File: config.mk
export PLATFORM = asap7
export DESIGN_NAME = sequence_gen
export DESIGN_NICKNAME = d
export VERILOG_FILES = /design/src/rtl/simon_pkg.sv /design/src/rtl/simon_lfsr.sv /design/src/rtl/sequence_gen.sv
export SDC_FILE = /design/constraint.sdc
export NUM_CORES = 1
export LEC_CHECK = 0
export BUFFER_PORTS_ARGS = -buffer_cell BUFx2_ASAP7_75t_R
export CAP_MARGIN = 20
export CORE_MARGIN = 1
export CORE_UTILIZATION = 30
export CORNER = TC
export CTS_BUF_LIST = BUFx4_ASAP7_75t_R BUFx8_ASAP7_75t_R
export CTS_CLUSTER_DIAMETER = 5
export DETAILED_ROUTE_END_ITERATION = 10
export GPL_TIMING_DRIVEN = 0
export PLACE_DENSITY = 0.55
export SLEW_MARGIN = 5
export SYNTH_ARGS = -nofsm -noshare
export SYNTH_HDL_FRONTEND = slang
export SYNTH_HIERARCHICAL = 1
export SYNTH_MINIMUM_KEEP_SIZE = 0
export SYNTH_SLANG_ARGS = --single-unit
File: constraint.sdc
# times in ps, capacitances in fF
create_clock -name clk -period 990 [get_ports clk]
set_clock_uncertainty 20 [all_clocks]
set_input_delay 0 -clock clk [delete_from_list [all_inputs] [get_ports clk]]
set_output_delay 0 -clock clk [all_outputs]
set_load 3 [all_outputs]
File: src/rtl/simon_pkg.sv
// Shared Simon Says types: segment encoding, playback FSM states and LED decode.
package simon_pkg;

   // Segment entry: 3'b0cc is colour cc, 3'b100 marks an empty slot.
   typedef logic [2:0] seg_t;

   localparam seg_t SEG_EMPTY = 3'b100;

   localparam logic [15:0] LFSR_DEFAULT_SEED = 16'hACE1;
   // Galois taps for x^16 + x^14 + x^13 + x^11.
   localparam logic [15:0] LFSR_MASK = 16'hB400;

   typedef enum logic [1:0] {
      StIdle,
      StShow,
      StGap,
      StDone
   } play_state_e;

   // One-hot LED pattern for an entry; empty entries stay dark.
   function automatic logic [3:0] seg_to_onehot(seg_t seg);
      logic [3:0] oh;
      oh = 4'b0000;
      if (!seg[2]) begin
         unique case (seg[1:0])
            2'd0:    oh = 4'b0001;
            2'd1:    oh = 4'b0010;
            2'd2:    oh = 4'b0100;
            default: oh = 4'b1000;
         endcase
      end
      return oh;
   endfunction

endpackage

File: src/rtl/simon_lfsr.sv
// Free-running 16-bit Galois LFSR; a zero SEED falls back to the default seed.
module simon_lfsr
   import simon_pkg::*;
#(
   parameter logic [15:0] SEED = 16'hACE1
) (
   input  logic        clk,
   input  logic        rst_n,
   output logic [15:0] q
);

   // An all-zero state would lock up the LFSR.
   localparam logic [15:0] SeedEff = (SEED == 16'h0000) ? LFSR_DEFAULT_SEED : SEED;

   logic [15:0] q_d, q_q;

   // Shift right, folding the taps in when a one falls out of bit 0.
   always_comb begin
      q_d = q_q >> 1;
      if (q_q[0]) begin
         q_d = q_d ^ LFSR_MASK;
      end
   end

   // State register, stepping every cycle.
   always_ff @(posedge clk or negedge rst_n) begin
      if (!rst_n) begin
         q_q <= SeedEff;
      end else begin
         q_q <= q_d;
      end
   end

   assign q = q_q;

endmodule

File: src/rtl/sequence_gen.sv
// Simon Says sequence builder and LED player.
// Optional feature macro: SEQ_NO_REPEAT_EN (no two consecutive entries share a colour).
module sequence_gen
   import simon_pkg::*;
#(
   parameter int unsigned DEPTH      = 32,
   parameter int unsigned ON_CYCLES  = 25_000_000,
   parameter int unsigned OFF_CYCLES = 12_500_000,
   parameter logic [15:0] SEED       = 16'hACE1
) (
   input  logic                  clk,
   input  logic                  rst_n,
   input  logic                  extend,
   input  logic                  clear,
   input  logic                  play_start,
   output logic [DEPTH-1:0][2:0] segment,
   output logic [5:0]            length,
   output logic                  full,
   output logic                  busy,
   output logic [3:0]            led,
   output logic                  play_done
);

   localparam int unsigned MaxCycles = (ON_CYCLES > OFF_CYCLES) ? ON_CYCLES : OFF_CYCLES;
   localparam int unsigned CntW      = (MaxCycles > 1) ? $clog2(MaxCycles) : 1;
   localparam logic [CntW-1:0] OnLast  = CntW'(ON_CYCLES - 1);
   localparam logic [CntW-1:0] OffLast = CntW'(OFF_CYCLES - 1);

   logic [15:0] lfsr;
   logic        unused_lfsr;

   logic [DEPTH-1:0][2:0] seg_d, seg_q;
   logic [5:0]            len_d, len_q;
   logic                  full_d, full_q;
   logic                  busy_d, busy_q;
   logic [3:0]            led_d, led_q;
   logic                  done_d, done_q;
   play_state_e           state_d, state_q;
   logic [4:0]            idx_d, idx_q;
   logic [CntW-1:0]       cnt_d, cnt_q;

   logic [1:0] colour;
   logic       accept_ext;

   simon_lfsr #(
      .SEED (SEED)
   ) u_lfsr (
      .clk   (clk),
      .rst_n (rst_n),
      .q     (lfsr)
   );

   // Only the low two bits pick a colour.
   assign unused_lfsr = ^lfsr[15:2];

   // Colour to store for an accepted extend, sampled from the live LFSR.
`ifdef SEQ_NO_REPEAT_EN
   logic [4:0] last_idx;
   always_comb begin
      colour   = lfsr[1:0];
      last_idx = 5'(len_q - 6'd1);
      if ((len_q != 6'd0) && (seg_q[last_idx][1:0] == colour)) begin
         colour = colour + 2'd1;
      end
   end
`else
   always_comb begin
      colour = lfsr[1:0];
   end
`endif

   // Next-state for the sequence store and playback FSM; clear wins over everything.
   always_comb begin
      seg_d      = seg_q;
      len_d      = len_q;
      state_d    = state_q;
      idx_d      = idx_q;
      cnt_d      = cnt_q;
      led_d      = led_q;
      busy_d     = busy_q;
      done_d     = 1'b0;
      accept_ext = extend && !busy_q && !full_q && !clear;

      if (clear) begin
         seg_d   = {DEPTH{SEG_EMPTY}};
         len_d   = 6'd0;
         state_d = StIdle;
         idx_d   = 5'd0;
         cnt_d   = '0;
         led_d   = 4'b0000;
         busy_d  = 1'b0;
      end else begin
         if (accept_ext) begin
            seg_d[len_q[4:0]] = {1'b0, colour};
            len_d             = len_q + 6'd1;
         end

         unique case (state_q)
            StIdle: begin
               // Uses the post-append length/entries so a same-cycle extend is played.
               if (play_start) begin
                  idx_d = 5'd0;
                  cnt_d = '0;
                  if (len_d == 6'd0) begin
                     state_d = StDone;
                     done_d  = 1'b1;
                  end else begin
                     state_d = StShow;
                     busy_d  = 1'b1;
                     led_d   = seg_to_onehot(seg_d[0]);
                  end
               end
            end
            StShow: begin
               if (cnt_q == OnLast) begin
                  state_d = StGap;
                  cnt_d   = '0;
                  led_d   = 4'b0000;
               end else begin
                  cnt_d = cnt_q + 1'b1;
               end
            end
            StGap: begin
               if (cnt_q == OffLast) begin
                  cnt_d = '0;
                  // Terminal compare in 6 bits so index 31 never wraps.
                  if (({1'b0, idx_q} + 6'd1) >= len_q) begin
                     state_d = StDone;
                     done_d  = 1'b1;
                     busy_d  = 1'b0;
                     led_d   = 4'b0000;
                  end else begin
                     idx_d   = idx_q + 5'd1;
                     state_d = StShow;
                     led_d   = seg_to_onehot(seg_q[idx_q + 5'd1]);
                  end
               end else begin
                  cnt_d = cnt_q + 1'b1;
               end
            end
            StDone: begin
               state_d = StIdle;
            end
            default: begin
               state_d = StIdle;
            end
         endcase
      end

      full_d = (len_d == 6'd32);
   end

   // All state and registered outputs.
   always_ff @(posedge clk or negedge rst_n) begin
      if (!rst_n) begin
         seg_q   <= {DEPTH{SEG_EMPTY}};
         len_q   <= 6'd0;
         full_q  <= 1'b0;
         busy_q  <= 1'b0;
         led_q   <= 4'b0000;
         done_q  <= 1'b0;
         state_q <= StIdle;
         idx_q   <= 5'd0;
         cnt_q   <= '0;
      end else begin
         seg_q   <= seg_d;
         len_q   <= len_d;
         full_q  <= full_d;
         busy_q  <= busy_d;
         led_q   <= led_d;
         done_q  <= done_d;
         state_q <= state_d;
         idx_q   <= idx_d;
         cnt_q   <= cnt_d;
      end
   end

   assign segment   = seg_q;
   assign length    = len_q;
   assign full      = full_q;
   assign busy      = busy_q;
   assign led       = led_q;
   assign play_done = done_q;

endmodule
* Word level (Yosys, flattened, before mapping)
Cells that the tools add are included.
Storage, ports and cells: bits in registers 157, output and inout bits 109, word-level logic and storage cells 137, input port bits 5
Operators by class: bitwise gates (word level) 1, magnitude comparators 4, reductions and logical operators 19, $add $sub $neg 4, equal/unequal tests 16, mux-type cells 52
Operators by type and width (count):
- two-way mux 96 bit | 3
- two-way mux 25 bit | 4
- bitwise mux 96 bit | 1
- one-hot mux 25 bit (3 select lines) | 1
- one-hot mux 4 bit (3 select lines) | 3
- two-way mux 4 bit | 8
- adder 25 x 1 -> 25 bit, second input constant | 1
- equality test 25 x 24 -> 1 bit, second input constant | 1
- equality test 25 bit, second input constant | 1
- two-way mux 5 bit | 4
- two-way mux 6 bit | 3
- != test 3 bit, second input constant | 6
- two-way mux 16 bit | 1
- binary-select mux 3 bit (select 5 bit) | 1
- demux 3 bit (select 5 bit) | 1
- < comparator 5 x 6 -> 1 bit, second input constant | 2
- two-way mux 2 bit | 6
- two-way mux 1 bit | 10
- one-hot mux 5 bit (2 select lines) | 1
- AND reduction 5 bit | 2
- equality test 2 bit, second input constant | 4
- one-hot mux 2 bit (4 select lines) | 1
- adder 5 x 1 -> 6 bit, second input constant | 1
- adder 6 x 1 -> 6 bit, second input constant | 1
- 18 further kinds | 29

* Logic depth before layout (Yosys ltp)
Gate-level depths: netlist of the first run.
depth after elaboration 14, gate-level depth with buffers 10, depth with buffers taken out 7

* By module
Netlist of the first run, hierarchy kept.
By module, submodules not included:
- sequence_gen | sequential area each 53.450 um^2, cells each 889, times used 1, area each 122.049 um^2
- simon_lfsr | sequential area each 6.065 um^2, cells each 49, times used 1, area each 8.281 um^2

* Least setup slack after synthesis of the first run
Ideal clock, no wire load.
path kind register -> register, start register cnt_q[1], end register led_q[0], in the netlist led[0], slack 587.3 ps, required time 949.4 ps, arrival time 362.1 ps, period minus slack after synthesis 402.7 ps, cell stages (with the launch flop) 9, setup time 20.6 ps, cells stage by stage DFFASRHQNx1 > OR5x1 > OR5x1 > OR4x1 > AND2x2 > OR3x1 > BUFx6f > AOI211x1 > AO221x2
On the way: cells in the longest elaborated chain, start to end 3
RTL lines:
- from (decl) | line sequence_gen.sv:40 | logic [CntW-1:0] cnt_d, cnt_q;
- from (signal assigned) | line sequence_gen.sv:174 | cnt_q <= cnt_d;
- equality test 25 bit or equality test 25 x 24 -> 1 bit (tied branches) | line sequence_gen.sv:115, sequence_gen.sv:124
- != test 3 bit (no source line)
- AND reduction 5 bit (no source line) (*)
- to (signal assigned) | line sequence_gen.sv:170 | led_q <= led_d;
- to (decl) | line sequence_gen.sv:36 | logic [3:0] led_d, led_q;
Mark *: on every way between the ends. The rest lies on a longest branch, timed or not. A chain may end at the register's enable or synchronous reset.

* Worst setup path after layout of the first run
start register len_q[0], in the netlist length[0], end register led_q[3], in the netlist led[3]
On the way: cells in the longest elaborated chain, start to end 14
RTL lines:
- from (decl) | line sequence_gen.sv:33 | logic [5:0] len_d, len_q;
- from (signal assigned) | line sequence_gen.sv:167 | len_q <= len_d;
- < comparator 5 x 6 -> 1 bit (not written as such) or >= comparator 5 x 1 -> 1 bit (tied branches) | line sequence_gen.sv:94 | seg_d[len_q[4:0]] = {1'b0, colour};
- logical AND 1 bit (not written as such) | line sequence_gen.sv:94
- two-way mux 3 bit (not written as such) | line sequence_gen.sv:94
- demux 3 bit (select 5 bit) | line sequence_gen.sv:94
- bitwise mux 96 bit | line sequence_gen.sv:94
- two-way mux 96 bit | line sequence_gen.sv:93 | if (accept_ext) begin
- two-way mux 96 bit | line sequence_gen.sv:84 | if (clear) begin
- equality test 2 bit, or another cell as far along | line simon_pkg.sv:25 | unique case (seg[1:0])
- one-hot mux 4 bit (3 select lines) | line simon_pkg.sv:25
- two-way mux 4 bit | line simon_pkg.sv:24 | if (!seg[2]) begin
- two-way mux 4 bit | line sequence_gen.sv:104 | if (len_d == 6'd0) begin
- two-way mux 4 bit | line sequence_gen.sv:101 | if (play_start) begin
- one-hot mux 4 bit (3 select lines) | line sequence_gen.sv:98 | unique case (state_q)
- two-way mux 4 bit | line sequence_gen.sv:84
Several ways; a longest one is shown, not always the timed one. The select of a mux whose other input is x is not followed.

==> results.txt, run 1 <==
----------------------------------------------------
[Critical path]
  Signal arrival time at the worst endpoint ... 510 ps
  Slowest CP cell ... AND5x1_ASAP7_75t_R
  Critical path's most frequent cell ... AND5x1_ASAP7_75t_R
  Worst path required time ... 1033 ps
  Setup crit end kind ... flip-flop
  Crit path max fanout ... 9
  Slowest Stage Delay on Critical Path ... 76 ps
  Setup Crit Path Kind ... flip-flop to flip-flop
  Critical path startpoint category ... flip-flop
  Cells along the critical path ... BUFx2, NOR2x1, AND5x1, XNOR2x2, OA211x2, NAND2x1, AND5x1, AO221x1

[Power and ir drop]
  Relative contribution of combinational cells to total power ... 0.229
  Clock share of power ... 0.406
  Leak Pwr ... 131 nW
  Overall power of the completed layout ... 0.355 mW
  Worst vdd ir ... 0.000863 V
  Sw Ratio ... 0.363
  Int Pwr ... 0.226 mW
  Power dissipated by switching net loads ... 0.129 mW
  Sequential Power Share ... 0.365
  Power per cell area ... 2270 nW/µm²

[Status]
  Result of the run ... finished, final reports clean

[Clocking]
  CTS clk-pin slew, worst paths ... 18 ps
  Number of buffers created by CTS ... 17
  Number of clock sinks ... 157
  Post-CTS setup buffer count ... 0
  CTS tree ... done
  Post-cts hold buffer count ... 20
  Insertion delay to the later sink of the worst-skew pair ... 83 ps
  Post-cts resize count ... 0
  Total number of H-tree levels ... 4
  Maximum buffer depth of the clock tree ... 2
  Clock root cell ... BUFx4_ASAP7_75t_R

[Synthesis]
  Synthesis Warnings ... 33
  Synthesized area divided by synthesized cell count ... 0.140 µm²
  Cell area after synthesis ... 129 µm²
  Synthesized instance count ... 924

[Layout]
  Leading cell type in the layout, fill and taps excluded ... BUFx2_ASAP7_75t_R
  Final antenna diode count ... 0
  Share of layout cells above drive strength 1 ... 0.320
  Fill cell count ... 2184
  Final instance count without filler cells ... 1399
  Most used cells in the layout excluding fill and tap cells ... 185 x BUFx2_ASAP7_75t_R, 157 x DFFASRHQNx1_ASAP7_75t_R, 157 x TIEHIx1_ASAP7_75t_R, 148 x INVx1_ASAP7_75t_R, 67 x OA21x2_ASAP7_75t_R
  Final net count ... 1239
  Area growth from synthesis to layout ... 20.6%

[Floorplan]
  Floorplan row count ... 76
  Core area ... 426 µm²
  Initial core utilization ... 0.304
  Full die area ... 518 µm²
  Top-level I/O count ... 114
  Die boundary width ... 22.8 µm
  Vert. Die Dim ... 22.8 µm

[Global routing]
  Global-route wire length before repair ... 5.47 mm
  Via count of the first global-routing pass ... 8832
  Overall Global Routing Usage ... 0.0888
  M4 global-route usage ... 0.0268
  Busiest grt layer ... M2
  Maximum number of pins on one net before global-route repair ... 54
  Grt M3 use ... 0.171
  GRT overflow ... 0
  M2 usage in global routing ... 0.217

[Detailed routing]
  First-pass iteration count of the detailed router ... 3
  Number of vias per cell ... 7.34
  DRC errors left ... 0
  Violation count after the first detailed-routing iteration ... 231
  Number of vias after detailed routing ... 10272
  Routed Antenna Nets ... 0
  Routed wire length ... 3.77 mm
  Per-cell routed wire length ... 2.70 µm

[Placed design]
  Number of placed instances, taps included ... 1347
  Port-buffer cells ... 113
  Final HPWL DP ... 2.83 mm
  Final GP Congestion ... 0.593

[STA]
  Number of pins exceeding their max-slew limit in the final report ... 0
  Final period util ... 0.471
  Least-Margin Pin Slew ... 122 ps
  Final hold violations ... 0
  Maximum achievable frequency ... 2.14 GHz
  Setup_tns ... 0 ps
  Setup-violating endpoint count in the final report ... 0
  Worst-case headroom to the max-slew limit ... 0.620
  Worst hold margin ... 14.7 ps
  Final critical path time including I/O delays and setup ... 467 ps
  Setup repair after global routing missed its margin ... false

[Min path]
  Min-Delay Path Class ... input pin to flip-flop

[Flow run]
  Maxcap violations ... 0

----------------------------------------------------
[worst paths after layout]
kind                             start          end  slack (ps)  cells past startpoint
max in group asynchronous        rst_n  u_lfsr/q[6]         805                      9
min in group asynchronous        rst_n  segment[54]          17                      8
hold / removal                  extend  segment[94]          15                      5
setup / recovery             length[0]       led[3]         523                      8
setup reg to reg             length[0]       led[3]         523                      8
hold reg to reg            u_lfsr/q[6]  u_lfsr/q[5]          24                      1
[metal layers]
metal | routed length [µm] | vias up
M1 | - | 3601
M5 | 85 | 0
M7 | 0 | -
M6 | 0 | 0
M4 | 388 | 92
M3 | 1790 | 725
M2 | 1510 | 5854
[metrics by stage]
step                instance area, µm²  setup slack (ps)   util
global route                       156               519  0.367
floorplan                          136               587      -
global placement                   149               503  0.350
CTS                                156               532  0.367
finish                             156               523  0.367
detailed placement                 150               534  0.353
[power by group through the flow]
stage | clock (mW) | combinational (mW) | sequential [mW]
2_1_floorplan | 0 | 0.0605 | 0.132
6_report | 0.144 | 0.0812 | 0.130
5_1_grt | 0.152 | 0.0854 | 0.130
3_3_place_gp | 0 | 0.0765 | 0.133
3_5_place_dp | 0 | 0.0785 | 0.133
4_1_cts | 0.146 | 0.0813 | 0.129
[flip-flops by register name (all words and copies together), names as in the netlist]
signal and count:
full 1, segment 96, busy 1, u_lfsr/q 16, play_done 1, cnt_q 25
state_q 2, led 4, length 6, idx_q 5
[final cells by class]
class / count / area (µm²) / share of cell area
Buffer: 58 / 4.42 / 0.0283
Clock buffer: 21 / 3.53 / 0.0226
Tap cell: 152 / 4.43 / 0.0284
Sequential cell: 157 / 59.5 / 0.382
Tie cell: 157 / 6.87 / 0.0440
Inverter: 148 / 6.47 / 0.0415
Timing Repair Buffer: 136 / 11.1 / 0.0708
Clock inverter: 11 / 0.802 / 0.00514
Multi-Input combinational cell: 559 / 58.9 / 0.378
[worst max-delay path: cells and delay by family (launching register included)]
family	cells	cell delay, ps
XOR/XNOR	1	49
buffers and inverters	1	36
AND/OR/NAND/NOR	4	213
flip-flops	1	56
AO/OA/AOI/OAI	2	71
Note: power is estimated with default switching activity, not from simulation.
==> inputs of run 2 (changes only) <==
Settings changed: PLACE_DENSITY 0.55 to 0.57.
Clock period 990 ps to 380 ps, I/O delays scaled along.
==> run 2 against run 1 <==
Effect of this change: the run now ends with setup timing unresolved; final area rose by 3.7%; sequential power rose to 2.5 times the previous value; routed wire length rose by 1.1%; clock-buffer cell count fell by 1; maximum frequency rose by 21%; critical path type unchanged.
==> results.txt, run 2 (synthesis gave the netlist of run 1 again) <==
----------------------------------------------------
[Status]
  Result of the run ... finished with violations (was finished, final reports clean)
  Violations in the final reports ... setup timing

[Layout]
  Final antenna diode count ... 0 (unchanged)
  Leading cell type in the layout, fill and taps excluded ... BUFx2_ASAP7_75t_R (unchanged)
  Final net count ... 1275 (was 1239)
  Area growth from synthesis to layout ... 25.0% (was 20.6%)
  Most used cells in the layout excluding fill and tap cells ... 159 x BUFx2_ASAP7_75t_R, 157 x DFFASRHQNx1_ASAP7_75t_R, 157 x TIEHIx1_ASAP7_75t_R, 146 x INVx1_ASAP7_75t_R, 67 x OA21x2_ASAP7_75t_R (was 185 x BUFx2_ASAP7_75t_R, 157 x DFFASRHQNx1_ASAP7_75t_R, 157 x TIEHIx1_ASAP7_75t_R, 148 x INVx1_ASAP7_75t_R, 67 x OA21x2_ASAP7_75t_R)
  Final instance count without filler cells ... 1435 (was 1399)
  Share of layout cells above drive strength 1 ... 0.347 (was 0.320)
  Number of flip-flops in the largest register ... 96 (unchanged)

[STA]
  Final critical path time including I/O delays and setup ... 387 ps (was 467 ps)
  Minimum setup slack in the final design ... -7.10 ps (was 523 ps)
  Maximum achievable frequency ... 2.58 GHz (was 2.14 GHz)
  Worst-case headroom to the max-slew limit ... 0.566 (was 0.620)
  Final period util ... 1.02 (was 0.471)
  Setup repair after global routing missed its margin ... true (was false)
  Setup-violating endpoint count in the final report ... 7 (was 0)
  Number of pins exceeding their max-slew limit in the final report ... 0 (unchanged)
  Final hold violations ... 0 (unchanged)
  Least-Margin Pin Slew ... 139 ps (was 122 ps)

[Floorplan]
  Full die area ... 518 µm² (unchanged)
  Die boundary width ... 22.8 µm (unchanged)
  Vert. Die Dim ... 22.8 µm (unchanged)
  Floorplan row count ... 76 (unchanged)
  Core area ... 426 µm² (unchanged)
  Top-level I/O count ... 114 (unchanged)
  Initial core utilization ... 0.304 (unchanged)

[Placed design]
  Number of placed instances, taps included ... 1347 (unchanged)
  Final HPWL DP ... 2.82 mm (was 2.83 mm)
  Port-buffer cells ... 113 (unchanged)
  Worst slack at placement ... -50.9 ps (was 534 ps)
  Final GP Congestion ... 0.585 (was 0.593)

[Critical path]
  Critical path startpoint category ... flip-flop (unchanged)
  Beginning of the critical path ... length[1] (was length[0])
  Crit path max fanout ... 10 (was 9)
  Launch instance of the worst register-to-register path ... length[1] (was length[0])
  Signal arrival time at the worst endpoint ... 429 ps (was 510 ps)
  Setup crit end kind ... flip-flop (unchanged)
  Worst path required time ... 422 ps (was 1033 ps)
  Setup Crit Path Kind ... flip-flop to flip-flop (unchanged)

[Flow run]
  Maxcap violations ... 0 (unchanged)

[Power and ir drop]
  Worst vdd ir ... 0.00325 V (was 0.000863 V)
  Leak Pwr ... 144 nW (was 131 nW)
  Overall power of the completed layout ... 0.959 mW (was 0.355 mW)
  Power per cell area ... 5930 nW/µm² (was 2270 nW/µm²)

[Clocking]
  CTS clk-pin slew, worst paths ... 18 ps (about the same)
  CTS tree ... done (unchanged)
  Number of buffers created by CTS ... 17 (unchanged)
  Insertion delay to the later sink of the worst-skew pair ... 84 ps (was 83 ps)
  Clock root cell ... BUFx4_ASAP7_75t_R (unchanged)
  Maximum buffer depth of the clock tree ... 2 (unchanged)
  Number of clock sinks ... 157 (unchanged)
  Total number of H-tree levels ... 4 (unchanged)

[Detailed routing]
  Routed wire length ... 3.81 mm (was 3.77 mm)
  Per-cell routed wire length ... 2.66 µm (was 2.70 µm)
  First-pass iteration count of the detailed router ... 4 (was 3)
  Number of vias per cell ... 7.33 (was 7.34)
  Number of vias after detailed routing ... 10516 (was 10272)
  Routed Antenna Nets ... 0 (unchanged)
  Violation count after the first detailed-routing iteration ... 217 (was 231)
  DRC errors left ... 0 (unchanged)

[Global routing]
  Via count of the first global-routing pass ... 9108 (was 8832)
  Overall Global Routing Usage ... 0.0888 (about the same)
  Maximum number of pins on one net before global-route repair ... 56 (was 54)
  GRT overflow ... 0 (unchanged)
  Global-route wire length before repair ... 5.54 mm (was 5.47 mm)

[Min path]
  Min-Delay Path Class ... input pin to async pin (was input pin to flip-flop)

----------------------------------------------------
-- run 2: changes by cell type in the layout (fill, tap and decap cells not counted), sizes merged --
cell / delta
BUF: +35
CKINVDC: +1
-- run 2: critical path, stage by stage, from the launching register on --
cell and delay [ps]:
DFFASRHQNx1_ASAP7_75t_R 72, BUFx3_ASAP7_75t_R 37, NAND2x1_ASAP7_75t_R 24, OR5x1_ASAP7_75t_R 70
NOR2x1_ASAP7_75t_R 21, AO21x1_ASAP7_75t_R 33, AND4x1_ASAP7_75t_R 36, AND4x1_ASAP7_75t_R 31
AO221x2_ASAP7_75t_R 22
-- run 2: metrics by stage --
step	utilization	cell area [µm²]	setup TNS (ps)	hold slack, ps
after detailed placement	0.354	151	-510	-15.1
after CTS	0.377	160	-135	2.43
after global routing	0.380	162	-144	4.40
after floorplan	-	137	-45.2	-46.7
after global placement	0.351	149	-4601	16.1
final	0.380	162	-29.3	2.71
-- run 2: timing repair --
item / CTS / global route
pin swaps: 19 / 13
setup buffers: 31 / 11
hold endpoints to repair: 186 / 0
hold buffers: 15 / 0
resized for setup: 34 / 14
endpoints found under the setup margin: 31 / 32
-- run 2: power by group --
| group | internal, mW | switching [mW] | total, mW |
|---|---|---|---|
| sequential | 0.321 | 0.00999 | 0.331 |
| clock | 0.176 | 0.200 | 0.376 |
| combinational | 0.104 | 0.148 | 0.252 |
-- run 2: final timing paths --
kind | depth (start not counted) | endpoint | slack [ps]
setup / recovery | 8 | led[0] | -7
hold / removal | 7 | play_done | 3
setup reg to reg | 8 | led[0] | -7
hold reg to reg | 1 | u_lfsr/q[8] | 23
max in group asynchronous | 8 | segment[71] | 186
min in group clk | 6 | segment[0] | 10
-- run 2: routing by layer --
layer	part of all wire	global-route usage	up-vias	routed length [µm]
M5	0.025	0.0199	2	95
M6	0	0	0	0
M7	0	0	-	0
M1	-	-	3673	-
M3	0.48	0.173	762	1820
M2	0.39	0.214	5971	1480
M4	0.11	0.0285	108	413
-- run 2: final cells by class --
type	count	area (µm²)
Multi-Input combinational cell	559	60.0
Inverter	148	6.50
Buffer	57	5.45
Sequential cell	157	59.5
Clock buffer	20	3.21
Tie cell	157	6.87
Tap cell	152	4.43
Clock inverter	12	1.30
Timing Repair Buffer	173	14.6
Fill cell	2173	264
==> inputs of run 3 (changes only) <==
Settings changed: PLACE_DENSITY 0.57 to unset.
==> run 3 against run 2 <==
Effect of this change: the flow still finishes with violations (setup timing); flip-flop and latch count is the same; final area shrank 0.87%; cell count is 0.21% lower; register-to-register slack lost 14 ps; non-clock buffer count decreased by 3; clock power down 2%; global-route usage decreased by 0.11 points; die area unchanged; sequential power about the same; maximum frequency down 3.6%; clock-buffer cell count up 1; worst hold slack worse by 0.61 ps; critical endpoint unchanged.
==> results.txt, run 3 (synthesis gave the netlist of run 1 again) <==
----------------------------------------------------
[Power and ir drop]
  Overall power of the completed layout ... 0.966 mW (was 0.959 mW)
  Power per cell area ... 6020 nW/µm² (was 5930 nW/µm²)
  Worst vdd ir ... 0.00255 V (was 0.00325 V)
  Leak Pwr ... 140 nW (was 144 nW)

[Detailed routing]
  Violation count after the first detailed-routing iteration ... 263 (was 217)
  First-pass iteration count of the detailed router ... 4 (unchanged)
  Routed wire length ... 3.74 mm (was 3.81 mm)
  Number of vias after detailed routing ... 10582 (was 10516)
  DRC errors left ... 0 (unchanged)
  Routed Antenna Nets ... 0 (unchanged)
  Number of vias per cell ... 7.39 (was 7.33)
  Per-cell routed wire length ... 2.61 µm (was 2.66 µm)

[Placed design]
  Final GP Congestion ... 0.601 (was 0.585)
  Port-buffer cells ... 113 (unchanged)
  Final HPWL DP ... 2.78 mm (was 2.82 mm)

[Floorplan]
  Full die area ... 518 µm² (unchanged)
  Die boundary width ... 22.8 µm (unchanged)
  Floorplan row count ... 76 (unchanged)
  Initial core utilization ... 0.304 (unchanged)
  Core area ... 426 µm² (unchanged)
  Top-level I/O count ... 114 (unchanged)
  Vert. Die Dim ... 22.8 µm (unchanged)

[Global routing]
  Via count of the first global-routing pass ... 9113 (was 9108)
  Global-route wire length before repair ... 5.45 mm (was 5.54 mm)
  GRT overflow ... 0 (unchanged)
  Overall Global Routing Usage ... 0.0877 (was 0.0888)
  Maximum number of pins on one net before global-route repair ... 51 (was 56)

[Clocking]
  Number of buffers created by CTS ... 17 (unchanged)
  Total number of H-tree levels ... 4 (unchanged)
  Maximum buffer depth of the clock tree ... 2 (unchanged)
  Number of clock sinks ... 157 (unchanged)
  Clock root cell ... BUFx4_ASAP7_75t_R (unchanged)
  Insertion delay to the later sink of the worst-skew pair ... 83 ps (was 84 ps)
  CTS tree ... done (unchanged)
  CTS clk-pin slew, worst paths ... 18 ps (about the same)

[STA]
  Setup repair after global routing missed its margin ... true (unchanged)
  Least-Margin Pin Slew ... 128 ps (was 139 ps)
  Maximum achievable frequency ... 2.49 GHz (was 2.58 GHz)
  Number of pins exceeding their max-slew limit in the final report ... 0 (unchanged)
  Minimum setup slack in the final design ... -21.5 ps (was -7.10 ps)
  Final period util ... 1.06 (was 1.02)
  Final hold violations ... 0 (unchanged)
  Final critical path time including I/O delays and setup ... 401 ps (was 387 ps)
  Setup_tns ... -285 ps (was -29.3 ps)
  Worst-case headroom to the max-slew limit ... 0.598 (was 0.566)
  Setup-violating endpoint count in the final report ... 26 (was 7)

[Layout]
  Number of flip-flops in the largest register ... 96 (unchanged)
  Most used cells in the layout excluding fill and tap cells ... 167 x BUFx2_ASAP7_75t_R, 157 x DFFASRHQNx1_ASAP7_75t_R, 157 x TIEHIx1_ASAP7_75t_R, 148 x INVx1_ASAP7_75t_R, 67 x OA21x2_ASAP7_75t_R (was 159 x BUFx2_ASAP7_75t_R, 157 x DFFASRHQNx1_ASAP7_75t_R, 157 x TIEHIx1_ASAP7_75t_R, 146 x INVx1_ASAP7_75t_R, 67 x OA21x2_ASAP7_75t_R)
  Leading cell type in the layout, fill and taps excluded ... BUFx2_ASAP7_75t_R (unchanged)
  Final antenna diode count ... 0 (unchanged)
  Fill cell count ... 2160 (was 2173)
  Share of layout cells above drive strength 1 ... 0.342 (was 0.347)
  Final net count ... 1272 (was 1275)
  Area growth from synthesis to layout ... 24.0% (was 25.0%)

[Critical path]
  Worst path required time ... 434 ps (was 422 ps)
  Critical path startpoint category ... flip-flop (unchanged)
  Setup Crit Path Kind ... flip-flop to flip-flop (unchanged)
  Setup crit end kind ... flip-flop (unchanged)
  Slowest CP cell ... DFFASRHQNx1_ASAP7_75t_R (unchanged)
  Signal arrival time at the worst endpoint ... 455 ps (was 429 ps)
  Cells along the critical path ... OR5x1, OR5x1, OR4x1, AND2x2, OR3x1, BUFx3, AO21x1, AO221x2 (was BUFx3, NAND2x1, OR5x1, NOR2x1, AO21x1, AND4x1, AND4x1, AO221x2)
  Slowest Stage Delay on Critical Path ... 65 ps (was 72 ps)
  Crit path max fanout ... 4 (was 10)
  Critical path's most frequent cell ... OR5x1_ASAP7_75t_R (was AND4x1_ASAP7_75t_R)

[Flow run]
  Maxcap violations ... 0 (unchanged)

[Min path]
  Min-Delay Path Class ... input pin to flip-flop (was input pin to async pin)

[Status]
  Result of the run ... finished with violations (unchanged)
  Violations in the final reports ... setup timing (unchanged)

----------------------------------------------------
[run 3: cell count changes in the layout (fill, tap and decap cells not counted), moves of 3 or more]
cell                before  now
BUFx2_ASAP7_75t_R      159  167
BUFx3_ASAP7_75t_R       49   42
INVx3_ASAP7_75t_R        1    5
BUFx6f_ASAP7_75t_R      16   13
INVx4_ASAP7_75t_R        5    2
INVx5_ASAP7_75t_R        4    1
[run 3: timing repair]
| action | 4_1_cts | 5_1_grt |
|---|---|---|
| resized for setup | 20 | 10 |
| setup endpoints to repair | 30 | 35 |
| pin swaps | 15 | 8 |
| hold endpoints to repair | 174 | 0 |
| setup buffers | 25 | 11 |
| gates cloned | 1 | 0 |
| hold buffers | 17 | 0 |
[run 3: layout make-up]
| class | count | area, µm² | area share |
|---|---|---|---|
| buffer | 57 | 4.99 | 0.0311 |
| clock buffer | 21 | 3.46 | 0.0215 |
| clock inverter | 11 | 0.816 | 0.00509 |
| inverter | 148 | 6.47 | 0.0404 |
| multi-input combinational | 559 | 59.6 | 0.371 |
| sequential | 157 | 59.5 | 0.371 |
| tap | 152 | 4.43 | 0.0276 |
| tie | 157 | 6.87 | 0.0428 |
| timing repair buffer | 170 | 14.3 | 0.0892 |
[run 3: per-stage QoR]
step           utilization  cells  hold slack (ps)  cell area (µm²)  worst slack [ps]
2_1_floorplan            -   1079            -46.7              137             -17.7
3_3_place_gp         0.351   1344             11.0              149             -92.3
3_5_place_dp         0.354   1347            -11.2              151             -46.8
4_1_cts              0.374   1422            0.750              159             -27.6
5_1_grt              0.377   1432            0.445              160             -29.8
6_report             0.377   1432             2.10              160             -21.5
[run 3: worst paths after layout]
check	start	to	depth (start not counted)	slack (ps)
min in group asynchronous	rst_n	cnt_q[18]	7	6
min reg2reg	u_lfsr/q[8]	u_lfsr/q[7]	1	24
max in group asynchronous	rst_n	u_lfsr/q[6]	9	164
min	clear	length[4]	6	2
max reg2reg	cnt_q[3]	led[0]	8	-21
max	cnt_q[3]	led[0]	8	-21
[run 3: report_power, final]
part | internal, mW | total, mW | switching (mW)
clock network | 0.184 | 0.368 | 0.184
registers | 0.322 | 0.332 | 0.0103
logic | 0.116 | 0.266 | 0.150
total | 0.621 | 0.966 | 0.345
[run 3: routing by layer]
metal / wire (µm) / track usage
M7: 0 / 0
M6: 0 / 0
M2: 1430 / 0.209
M3: 1810 / 0.175
M5: 93 / 0.0208
M4: 410 / 0.0240
[run 3: worst max-delay path, delay by kind of cell, from the launching register on]
| family | cells | cell delay [ps] |
|---|---|---|
| AND/OR/NAND/NOR | 5 | 220 |
| flip-flops | 1 | 65 |
| AO/OA/AOI/OAI | 2 | 64 |
| buffers and inverters | 1 | 22 |
